--- src/rtl/flr_csr_scratch_bank_if.sv ---
// rtl/flr_csr_scratch_bank_if.sv - CSR request/response bus for the FLR scratch bank
interface flr_csr_scratch_bank_if #(
  parameter int ADDR_W = 20,
  parameter int DATA_W = 64
);
  logic                csr_req_valid;
  logic                csr_req_ready;
  logic                csr_req_write;
  logic [ADDR_W-1:0]   csr_req_addr;
  logic [DATA_W-1:0]   csr_req_wdata;
  logic [DATA_W/8-1:0] csr_req_wstrb;
  logic                csr_rsp_valid;
  logic [DATA_W-1:0]   csr_rsp_rdata;

  modport master (
    output csr_req_valid, csr_req_write, csr_req_addr, csr_req_wdata, csr_req_wstrb,
    input  csr_req_ready, csr_rsp_valid, csr_rsp_rdata
  );

  modport slave (
    input  csr_req_valid, csr_req_write, csr_req_addr, csr_req_wdata, csr_req_wstrb,
    output csr_req_ready, csr_rsp_valid, csr_rsp_rdata
  );
endinterface

--- src/rtl/flr_csr_scratch_bank.sv ---
// rtl/flr_csr_scratch_bank.sv - per-link DFH/scratch/test/FLR-count CSR bank with FLR sequencers
module flr_csr_scratch_bank #(
  parameter int                NUM_LINKS        = 1,
  parameter int                ADDR_W           = 20,
  parameter int                DATA_W           = 64,
  parameter logic [ADDR_W-1:0] BASE_ADDR        = 20'h10000,
  parameter logic [ADDR_W-1:0] LINK_STRIDE      = 20'h1000,
  parameter logic [63:0]       DFH_VALUE        = 64'h3000000010000020,
  parameter logic [63:0]       SCRATCH_RST      = 64'h0,
  parameter int                FLR_CLEAR_CYCLES = 4
) (
  input  logic                  clk,
  input  logic                  rst_n,
  flr_csr_scratch_bank_if.slave csr,
  input  logic [NUM_LINKS-1:0]  flr_req,
  output logic [NUM_LINKS-1:0]  flr_ack,
  output logic [NUM_LINKS-1:0]  flr_busy
);
  localparam int                STRB_W     = DATA_W / 8;
  localparam int                CNT_W      = (FLR_CLEAR_CYCLES > 1) ? $clog2(FLR_CLEAR_CYCLES) : 1;
  localparam logic [CNT_W-1:0]  CNT_RELOAD = CNT_W'(FLR_CLEAR_CYCLES - 1);
  localparam logic [DATA_W-1:0] DFH_RD     = DFH_VALUE[DATA_W-1:0];
  localparam logic [DATA_W-1:0] SCR_RST    = SCRATCH_RST[DATA_W-1:0];

  typedef enum logic [1:0] {
    ST_IDLE  = 2'd0,
    ST_CLEAR = 2'd1,
    ST_ACK   = 2'd2
  } flr_state_e;

  flr_state_e        state_q   [NUM_LINKS];
  flr_state_e        state_d   [NUM_LINKS];
  logic [CNT_W-1:0]  cnt_q     [NUM_LINKS];
  logic [CNT_W-1:0]  cnt_d     [NUM_LINKS];
  logic [DATA_W-1:0] scratch_q [NUM_LINKS];
  logic [DATA_W-1:0] scratch_d [NUM_LINKS];
  logic [DATA_W-1:0] testpad_q [NUM_LINKS];
  logic [DATA_W-1:0] testpad_d [NUM_LINKS];
  logic [15:0]       count_q   [NUM_LINKS];
  logic [15:0]       count_d   [NUM_LINKS];
  logic              rsp_valid_q, rsp_valid_d;
  logic [DATA_W-1:0] rdata_q, rdata_d;

  logic                 accept;
  logic                 wr_acc;
  logic                 rd_acc;
  logic [NUM_LINKS-1:0] hit_dfh, hit_scratch, hit_testpad, hit_count;

  // Address low three bits select bytes within a 64-bit register and never affect the match.
  function automatic logic reg_hit(input logic [ADDR_W-1:0] addr, input int link,
                                   input logic [ADDR_W-1:0] off);
    logic [ADDR_W-1:0] target;
    target = BASE_ADDR + ADDR_W'(link) * LINK_STRIDE + off;
    return ((addr ^ target) & ~ADDR_W'(7)) == '0;
  endfunction

  function automatic logic [DATA_W-1:0] merge_bytes(input logic [DATA_W-1:0] old_val,
                                                    input logic [DATA_W-1:0] new_val,
                                                    input logic [STRB_W-1:0] strb);
    logic [DATA_W-1:0] res;
    res = old_val;
    for (int b = 0; b < STRB_W; b++) begin
      if (strb[b]) res[8*b +: 8] = new_val[8*b +: 8];
    end
    return res;
  endfunction

  assign csr.csr_req_ready = rst_n;
  assign accept            = csr.csr_req_valid & csr.csr_req_ready;
  assign wr_acc            = accept & csr.csr_req_write;
  assign rd_acc            = accept & ~csr.csr_req_write;
  assign csr.csr_rsp_valid = rsp_valid_q;
  assign csr.csr_rsp_rdata = rdata_q;

  // Decode the request address against every link's register set.
  always_comb begin
    hit_dfh     = '0;
    hit_scratch = '0;
    hit_testpad = '0;
    hit_count   = '0;
    for (int l = 0; l < NUM_LINKS; l++) begin
      hit_dfh[l]     = reg_hit(csr.csr_req_addr, l, ADDR_W'(8'h00));
      hit_scratch[l] = reg_hit(csr.csr_req_addr, l, ADDR_W'(8'h08));
      hit_testpad[l] = reg_hit(csr.csr_req_addr, l, ADDR_W'(8'h28));
      hit_count[l]   = reg_hit(csr.csr_req_addr, l, ADDR_W'(8'h30));
    end
  end

  // FLR sequencer state register, one per link.
  always_ff @(posedge clk or negedge rst_n) begin
    if (!rst_n) begin
      for (int l = 0; l < NUM_LINKS; l++) begin
        state_q[l] <= ST_IDLE;
        cnt_q[l]   <= '0;
      end
    end else begin
      for (int l = 0; l < NUM_LINKS; l++) begin
        state_q[l] <= state_d[l];
        cnt_q[l]   <= cnt_d[l];
      end
    end
  end

  // FLR next state: a request in CLEAR restarts the countdown, a request in ACK is ignored.
  always_comb begin
    for (int l = 0; l < NUM_LINKS; l++) begin
      state_d[l] = state_q[l];
      cnt_d[l]   = cnt_q[l];
      case (state_q[l])
        ST_IDLE: begin
          if (flr_req[l]) begin
            state_d[l] = ST_CLEAR;
            cnt_d[l]   = CNT_RELOAD;
          end
        end
        ST_CLEAR: begin
          if (flr_req[l]) begin
            cnt_d[l] = CNT_RELOAD;
          end else if (cnt_q[l] == '0) begin
            state_d[l] = ST_ACK;
          end else begin
            cnt_d[l] = cnt_q[l] - CNT_W'(1);
          end
        end
        ST_ACK:  state_d[l] = ST_IDLE;
        default: state_d[l] = ST_IDLE;
      endcase
    end
  end

  // FLR status outputs decoded from the current state.
  always_comb begin
    flr_busy = '0;
    flr_ack  = '0;
    for (int l = 0; l < NUM_LINKS; l++) begin
      flr_busy[l] = (state_q[l] == ST_CLEAR);
      flr_ack[l]  = (state_q[l] == ST_ACK);
    end
  end

  // Register file update: FLR entry clears, otherwise byte-masked writes land only while idle.
  always_comb begin
    for (int l = 0; l < NUM_LINKS; l++) begin
      scratch_d[l] = scratch_q[l];
      testpad_d[l] = testpad_q[l];
      count_d[l]   = count_q[l];
      if (state_q[l] == ST_IDLE && flr_req[l]) begin
        scratch_d[l] = SCR_RST;
        testpad_d[l] = '0;
      end else if (state_q[l] == ST_IDLE && wr_acc) begin
        if (hit_scratch[l]) scratch_d[l] = merge_bytes(scratch_q[l], csr.csr_req_wdata, csr.csr_req_wstrb);
        if (hit_testpad[l]) testpad_d[l] = merge_bytes(testpad_q[l], csr.csr_req_wdata, csr.csr_req_wstrb);
      end
      if (state_q[l] == ST_CLEAR && state_d[l] == ST_ACK && count_q[l] != 16'hFFFF) begin
        count_d[l] = count_q[l] + 16'd1;
      end
    end
  end

  // Read mux; anything that decodes to no register reads as zero.
  always_comb begin
    rdata_d     = '0;
    rsp_valid_d = rd_acc;
    if (rd_acc) begin
      for (int l = 0; l < NUM_LINKS; l++) begin
        if (hit_dfh[l])     rdata_d = DFH_RD;
        if (hit_scratch[l]) rdata_d = scratch_q[l];
        if (hit_testpad[l]) rdata_d = testpad_q[l];
        if (hit_count[l])   rdata_d = {{(DATA_W-16){1'b0}}, count_q[l]};
      end
    end
  end

  // Register file and read response storage.
  always_ff @(posedge clk or negedge rst_n) begin
    if (!rst_n) begin
      for (int l = 0; l < NUM_LINKS; l++) begin
        scratch_q[l] <= SCR_RST;
        testpad_q[l] <= '0;
        count_q[l]   <= '0;
      end
      rsp_valid_q <= 1'b0;
      rdata_q     <= '0;
    end else begin
      for (int l = 0; l < NUM_LINKS; l++) begin
        scratch_q[l] <= scratch_d[l];
        testpad_q[l] <= testpad_d[l];
        count_q[l]   <= count_d[l];
      end
      rsp_valid_q <= rsp_valid_d;
      rdata_q     <= rdata_d;
    end
  end
endmodule

--- src/flat_wrapper.sv ---
// flat-port wrapper written by rule: the top's interface ports become plain ports
module flr_csr_scratch_bank_flat 
#(
  parameter int                NUM_LINKS        = 1,
  parameter int                ADDR_W           = 20,
  parameter int                DATA_W           = 64,
  parameter logic [ADDR_W-1:0] BASE_ADDR        = 20'h10000,
  parameter logic [ADDR_W-1:0] LINK_STRIDE      = 20'h1000,
  parameter logic [63:0]       DFH_VALUE        = 64'h3000000010000020,
  parameter logic [63:0]       SCRATCH_RST      = 64'h0,
  parameter int                FLR_CLEAR_CYCLES = 4
)
  (clk, rst_n, flr_req, flr_ack, flr_busy, csr_csr_req_valid, csr_csr_req_write, csr_csr_req_addr, csr_csr_req_wdata, csr_csr_req_wstrb, csr_csr_req_ready, csr_csr_rsp_valid, csr_csr_rsp_rdata);
  flr_csr_scratch_bank_if #(.ADDR_W(ADDR_W), .DATA_W(DATA_W)) csr_i ();
  input  logic clk;
  input  logic rst_n;
  input  logic [NUM_LINKS-1:0] flr_req;
  output logic [NUM_LINKS-1:0] flr_ack;
  output logic [NUM_LINKS-1:0] flr_busy;
  input wire logic [$bits(csr_i.csr_req_valid)-1:0] csr_csr_req_valid;
  input wire logic [$bits(csr_i.csr_req_write)-1:0] csr_csr_req_write;
  input wire logic [$bits(csr_i.csr_req_addr)-1:0] csr_csr_req_addr;
  input wire logic [$bits(csr_i.csr_req_wdata)-1:0] csr_csr_req_wdata;
  input wire logic [$bits(csr_i.csr_req_wstrb)-1:0] csr_csr_req_wstrb;
  output wire logic [$bits(csr_i.csr_req_ready)-1:0] csr_csr_req_ready;
  output wire logic [$bits(csr_i.csr_rsp_valid)-1:0] csr_csr_rsp_valid;
  output wire logic [$bits(csr_i.csr_rsp_rdata)-1:0] csr_csr_rsp_rdata;
  assign csr_i.csr_req_valid = csr_csr_req_valid;
  assign csr_i.csr_req_write = csr_csr_req_write;
  assign csr_i.csr_req_addr = csr_csr_req_addr;
  assign csr_i.csr_req_wdata = csr_csr_req_wdata;
  assign csr_i.csr_req_wstrb = csr_csr_req_wstrb;
  assign csr_csr_req_ready = csr_i.csr_req_ready;
  assign csr_csr_rsp_valid = csr_i.csr_rsp_valid;
  assign csr_csr_rsp_rdata = csr_i.csr_rsp_rdata;
  flr_csr_scratch_bank #(.NUM_LINKS(NUM_LINKS), .ADDR_W(ADDR_W), .DATA_W(DATA_W), .BASE_ADDR(BASE_ADDR), .LINK_STRIDE(LINK_STRIDE), .DFH_VALUE(DFH_VALUE), .SCRATCH_RST(SCRATCH_RST), .FLR_CLEAR_CYCLES(FLR_CLEAR_CYCLES)) u_core (.clk(clk), .rst_n(rst_n), .csr(csr_i), .flr_req(flr_req), .flr_ack(flr_ack), .flr_busy(flr_busy));
endmodule
--- config.mk ---
export PLATFORM = asap7
export DESIGN_NAME = flr_csr_scratch_bank_flat
export DESIGN_NICKNAME = d
export VERILOG_FILES = /design/src/rtl/flr_csr_scratch_bank_if.sv /design/src/rtl/flr_csr_scratch_bank.sv /design/src/flat_wrapper.sv
export SDC_FILE = /design/constraint.sdc
export NUM_CORES = 1
export LEC_CHECK = 0
export BUFFER_PORTS_ARGS = -buffer_cell BUFx4_ASAP7_75t_R
export CORE_MARGIN = 0.5
export CORE_UTILIZATION = 45
export CORNER = WC
export CTS_CLUSTER_SIZE = 14
export DETAILED_ROUTE_END_ITERATION = 6
export PLACE_DENSITY = 0.68
export SLEW_MARGIN = 20
export SYNTH_ARGS = -nofsm -noshare
export SYNTH_HDL_FRONTEND = slang
export SYNTH_SLANG_ARGS = --single-unit
--- constraint.sdc ---
# times in ps, capacitances in fF
create_clock -name clk -period 473 [get_ports clk]
set_clock_uncertainty 15 [all_clocks]
set_input_delay 23.65 -clock clk [delete_from_list [all_inputs] [get_ports clk]]
set_output_delay 23.65 -clock clk [all_outputs]
set_load 2 [all_outputs]
# --- Word-level counts from Yosys, hierarchy flattened ---
# Cells that the tools add are included.
op_classes:
  addsub: 2
  mul: 0
  div: 0
  n_lt_le_gt_ge: 0
  n_eq_ne: 6
  shifts: 0
  mux: 27
  bitwise: 8
  reduce_logical: 39
op_table:
  columns: ["cell", "count"]
  rows:
  - ["$mux W64", 10]
  - ["$logic_not A20 Y1", 4]
  - ["$mux W8", 8]
  - ["$mux W62", 1]
  - ["$reduce_and A3 Y1", 17]
  - ["$reduce_bool A2 Y1", 12]
  - ["$add A16 B1 Y16 const B", 1]
  - ["$ne A16 B16 Y1 const B", 1]
  - ["$mux W2", 6]
  - ["$pmux W2 S2", 2]
  - ["$not A3 Y3", 2]
  - ["$eq A2 B2 Y1 const B", 2]
  - ["$logic_and A1 B1 Y1", 4]
  - ["$logic_not A2 Y1", 2]
  - ["$and A1 B1 Y1", 3]
  - ["$ne A3 B3 Y1 const B", 1]
  - ["$eq A2 B1 Y1 const B", 1]
  - ["$ne A2 B2 Y1 const B", 1]
  - ["$not A1 Y1", 2]
  - ["$not A2 Y2", 1]
  - ["$sub A2 B1 Y2 const B", 1]
totals:
  register_bits: 213
  latch_bits: 0
  ram_bits: 0
  romBits: 0
  inputBits: 97
  output_inout_bits: 68
  word_cells: 103
  mem_count: 0

# --- Depth between registers and ports, before layout ---
depth:
  word_depth: 7
  mapped_depth: 8
  depth_no_buf: 5

# --- Worst setup path before layout ---
# No wires, ideal clock.
synth_timing:
  path_type: "reg-to-reg"
  start: "register u_core.count_q[1] (netlist name)"
  end: "register u_core.count_q[10] (netlist name)"
  setup_ps: 34.3
  t_arrival_ps: 431.7
  required_time_ps: 423.7
  slack_ps: -8.0
  path_stages_with_launch: 6
  n_path_buf: 1
  path_cell_list: "DFFASRHQNx1 -> OR5x1 -> OR5x1 -> BUFx3 -> OR5x1 -> XOR2x2"
synth_between:
  elab_chain_len: 2
  elab_cells_between_ends: 3
  cone_classes: "add/sub: 1; eq/ne: 1; reduce/logical: 1"
synth_rtl:
  columns: ["element", "line_no", "source"]
  rows:
  - ["from (decl)", "flr_csr_scratch_bank.sv:39", "logic [15:0] count_q [NUM_LINKS];"]
  - ["from (signal, indexed assignment)", "flr_csr_scratch_bank.sv:188", "count_q[l] <= count_d[l];"]
  - ["parallel branches: the longest is 2 deep, another holds $add A16 B1 Y16", null, null]
# Several ways; the timed one is not identified.
# A chain may end at the register's enable or synchronous reset.

# --- Final worst setup path ---
layout_timing:
  start: "register u_core.state_q[0] (netlist name)"
  end: "register u_core.testpad_q[6] (netlist name)"
layout_between:
  elab_chain_len: 4
  elab_cells_between_ends: 8
  cone_classes: "mux: 1; reduce/logical: 7"
layout_rtl:
  columns: ["element", "line_no", "source"]
  rows:
  - ["from (decl)", "flr_csr_scratch_bank.sv:31", "flr_state_e state_q [NUM_LINKS];"]
  - ["from (signal, indexed assignment)", "flr_csr_scratch_bank.sv:98", "state_q[l] <= state_d[l];"]
  - ["$logic_not A2 Y1 *", "flr_csr_scratch_bank.sv:147, flr_csr_scratch_bank.sv:150", null]
  - ["$logic_and A1 B1 Y1, on equally long branches", "flr_csr_scratch_bank.sv:147, flr_csr_scratch_bank.sv:150", null]
  - ["$reduce_bool A2 Y1 (no line)", null, null]
  - ["$reduce_and A3 Y1 (no line)", null, null]
  - ["to (signal, indexed assignment)", "flr_csr_scratch_bank.sv:187", "testpad_q[l] <= testpad_d[l];"]
  - ["to (decl)", "flr_csr_scratch_bank.sv:37", "logic [DATA_W-1:0] testpad_q [NUM_LINKS];"]
# Mark *: on every way between the ends. The rest lies on a longest branch, timed or not.

==> results.txt <==
----------------------------------------------------
[Critical path]
  Cell depth of the worst setup path ... 5
  Maximum net fanout on the critical path ... 16
  R2r worst-path depth ... 5
  Slowest stage cell, crit path ... NAND3x1
  Cell chain of the critical path ... AND5x2 > BUFx5 > NAND3x1 > OA31x2 > OA21x2
  Kind of end point of the critical path ... register
  Category of the most critical setup path ... register to register
  Critical path buffer and inverter count ... 1
  CP arrival ... 573 ps
  CP top delay family ... simple AND/OR/NAND/NOR gates
  Setup crit start kind ... register
  Worst Path Required ... 568 ps
  Longest individual stage delay on the worst path ... about 100 ps

[Hold path]
  Worst hold path stage count ... 6
  Type of the most critical hold path ... input port to register

[Timing]
  Relative slew margins ... between 30% and 40%
  RSZ-0062 raised after global routing ... true
  Peak clock frequency supported by timing ... roughly 2100 MHz
  Tmin final ... ~480 ps
  Fraction of the cycle the final worst path needs ... 101.0%
  Transition time at the pin with the least slew margin ... between 200 and 250 ps
  Final Hold Vio Count ... 0
  Number of pins with negative max-slew slack in the final report ... 0
  Final setup vio count ... 12
  Final worst setup slack ... -4.944 ps

[CTS]
  TritonCTS buffer count ... 28
  Maximum level of the CTS H-tree ... 1
  Insertion delay of the later-clocked pin in the worst-skew pair ... 149 ps
  Clock-pin slew reported for the worst setup and hold paths after clock tree synthesis ... 24 ps
  TritonCTS clock tree ... built
  Total setup buffers inserted after CTS ... 0
  Clock tree root driver cell ... BUFx4
  Number of sinks driven by the clock tree ... ~210
  Max Buffers Root-to-Sink ... 3

[Pwr]
  Total power per unit cell area ... approximately 3200 nW/µm²
  Worst IR Drop VDD ... roughly 0.0016 V
  Final Total Pwr ... ~800 µW
  Cell leakage power ... roughly 3.1 µW

[Logic synthesis]
  Count of different cell masters after synthesis ... 29
  Synthesized area per cell ... roughly 0.15 µm²
  Cells after synthesis ... ~1,300
  XOR/XNOR Fraction of Synth Area ... 1.004%
  Adder and majority gate portion of the synthesized area ... 0%
  Largest family of logic cells by synthesized area ... compound AO/OA/AOI/OAI gates
  Count of warnings emitted by yosys ... 1
  Fraction of the yosys area taken by sequential cells ... a little over two fifths
  Fraction of the mapped netlist area in compound gates ... a little over a quarter
  Cell area after synthesis ... 191.7 µm²
  Simple-Gate Fraction of Synth Area ... ~20%
  Number of synthesized register bits ... between 200 and 250

[Route]
  Number of vias in the routed layout ... between 15,000 and 20,000
  Final routed wirelength across all metal layers ... 4570 µm
  M3 routed WL ... around 2300 µm
  Post-detailed-route wirelength per cell ... 2.143 µm
  Routed vias/inst ... 7.197
  Router iterations before antenna repair ... 4
  Remaining routing DRC violations ... 0
  M4 wirelength from detailed routing ... about 480 µm
  Iter 0 DRT Violations ... between 200 and 250
  Routed length on M2 ... roughly 1600 µm
  Remaining antenna violation count after routing ... 0

[Floorplan]
  Width of the die ... about 22 µm
  Number of rows in the core area ... 76
  Height of the die ... approximately 22 µm
  Area enclosed by the die boundary ... roughly 470 µm²
  Initial core utilization ... a little under half
  Core outline area ... 422.2 µm²
  Ports ... between 150 and 200

[Run status]
  Status ... finished with violations
  Violations in the final reports ... negative setup slack

[GRT]
  Maximum number of pins on one net before global-route repair ... 64
  Global-route wire length before repair ... 7133 µm
  Total Routing Usage GR ... between 10% and 20%
  Via count of the first global-routing pass ... 14,350
  Global route total overflow ... 0

[Flow run]
  MaxCap Viol Count ... 0

[Placed design]
  Post-detail-place hpwl ... 2927 µm
  Routability cong. ... approximately 0.55
  Count of port buffers added during placement ... approximately 160
  Total cell area at the placement stage ... ~220 µm²
  Pre-CTS setup slack ... about 9.3 ps

[Finish]
  Synthesis-to-finish area growth ... 31.00%
  Final non-filler cell area ... about 250 µm²
  Layout net count ... about 2,100
  Proportion of layout cells with a drive suffix above 1 ... roughly half
  Count of filler cells inserted in the layout ... between 2,000 and 2,500
  # diodes ... 0

----------------------------------------------------
## per-layer routing
layer	GRT usage, %	share of wire (%)
M3	25.17	51
M2	27.83	36
M6	0	0
M4	1.908	10
M5	2.167	2.3
M7	0	0
## synth_stat cells, drive strengths merged
library cell	instances	area (µm²)
AND2	12	1.050
AND3	21	1.837
AND4	184	18.78
AND5	49	5.890
AO21	7	0.6124
AOI21	16	1.866
BUF	134	10.69
DFFASRHQN	213	80.74
INV	211	9.229
NAND2	3	0.2624
NAND3	16	2.566
NOR2	9	0.7873
NOR3	2	0.3208
OA21	194	19.80
OA31	129	28.21
OAI21	3	0.3499
OAI22	1	0.1458
OR2	16	1.400
OR3	8	0.6998
OR4	37	3.776
OR5	6	0.6998
TIEHI	1	0.04374
XNOR2	6	0.9623
XOR2	6	0.9623
## cells in the final DEF, fill, tap and decap left out, drive strengths merged
cell type	synthesis	routed
OAI21	3	3
OR3	8	8
AND4	184	184
OR4	37	37
XOR2	6	6
OAI22	1	1
OA21	194	194
TIEHI	1	213
AND3	21	21
NOR3	2	2
NAND3	16	16
OR2	16	16
NOR2	9	9
OA31	129	129
XNOR2	6	6
AOI21	16	16
OR5	6	6
AO21	7	7
NAND2	3	3
AND2	12	12
AND5	49	49
DFFASRHQN	213	213
INV	211	211
BUF	134	619
## metrics by stage
stage | util, % | std cells | setup TNS (ps) | hold slack [ps]
2_1_floorplan | - | 1496 | -4.731 | -19.60
3_3_place_gp | 52.15 | 1761 | 0 | 10.62
3_5_place_dp | 52.15 | 1761 | 0 | 10.91
4_1_cts | 59.00 | 2113 | 0 | 0.4297
5_1_grt | 59.48 | 2133 | -334.5 | 0.02082
6_report | 59.48 | 2133 | -26.27 | 6.942
## cells by family after synthesis
logic type / Yosys count
xor+xnor: 12
other cells: 1
compound gates: 350
buf+inv: 345
flops: 213
simple gates: 363
## state kept, by name, indices dropped and copies added, names as in the netlist
name                      count
u_core.csr.csr_rsp_valid      1
u_core.cnt_q                  2
u_core.count_q               16
u_core.state_q                2
u_core.csr.csr_rsp_rdata     64
u_core.testpad_q             64
u_core.scratch_q             64
## what timing repair did
action	in CTS	in global routing
hold endpoints to repair	236	34
resized for setup	0	15
endpoints found under the setup margin	0	88
hold buffers	306	20
## worst paths after layout
check	start	endpoint	slack (ps)
worst min register to register	u_core.count_q[15]$_DFFE_PN0P_	u_core.count_q[15]$_DFFE_PN0P_	76
worst max register to register	u_core.state_q[0]$_DFF_PN0_	u_core.testpad_q[6]$_DFFE_PN0P_	-5
min in group asynchronous	rst_n	u_core.count_q[13]$_DFFE_PN0P_	8
worst max-delay path	u_core.state_q[0]$_DFF_PN0_	u_core.testpad_q[6]$_DFFE_PN0P_	-5
max in group asynchronous	rst_n	u_core.csr.csr_rsp_rdata[42]$_DFF_PN0_	208
worst min-delay path	csr_csr_req_addr[13]	u_core.csr.csr_rsp_rdata[2]$_DFF_PN0_	7
## power breakdown
part	total (µW)	internal, µW	switching (µW)	leakage [µW]
clock network	349	201	147	0.119
logic	189	83.3	104	2.55
registers	269	261	7.71	0.399
## cell type report
cell class / instances / area, µm² / share of cell area (%)
clock buffer: 46 / 6.590 / 2.624
inverter: 211 / 9.258 / 3.687
multi-input combinational: 725 / 91.52 / 36.45
sequential: 213 / 80.74 / 32.15
tap: 152 / 4.432 / 1.765
tie: 213 / 9.317 / 3.710
timing repair buffer: 573 / 49.25 / 19.61
## tightest hold or removal path, stage by stage
cell	delay (ps)
BUFx4	28
NOR2x1	12
AND5x1	38
AND4x1	29
OA21x2	35
BUFx2	27
(Power assumes the default switching activity.)
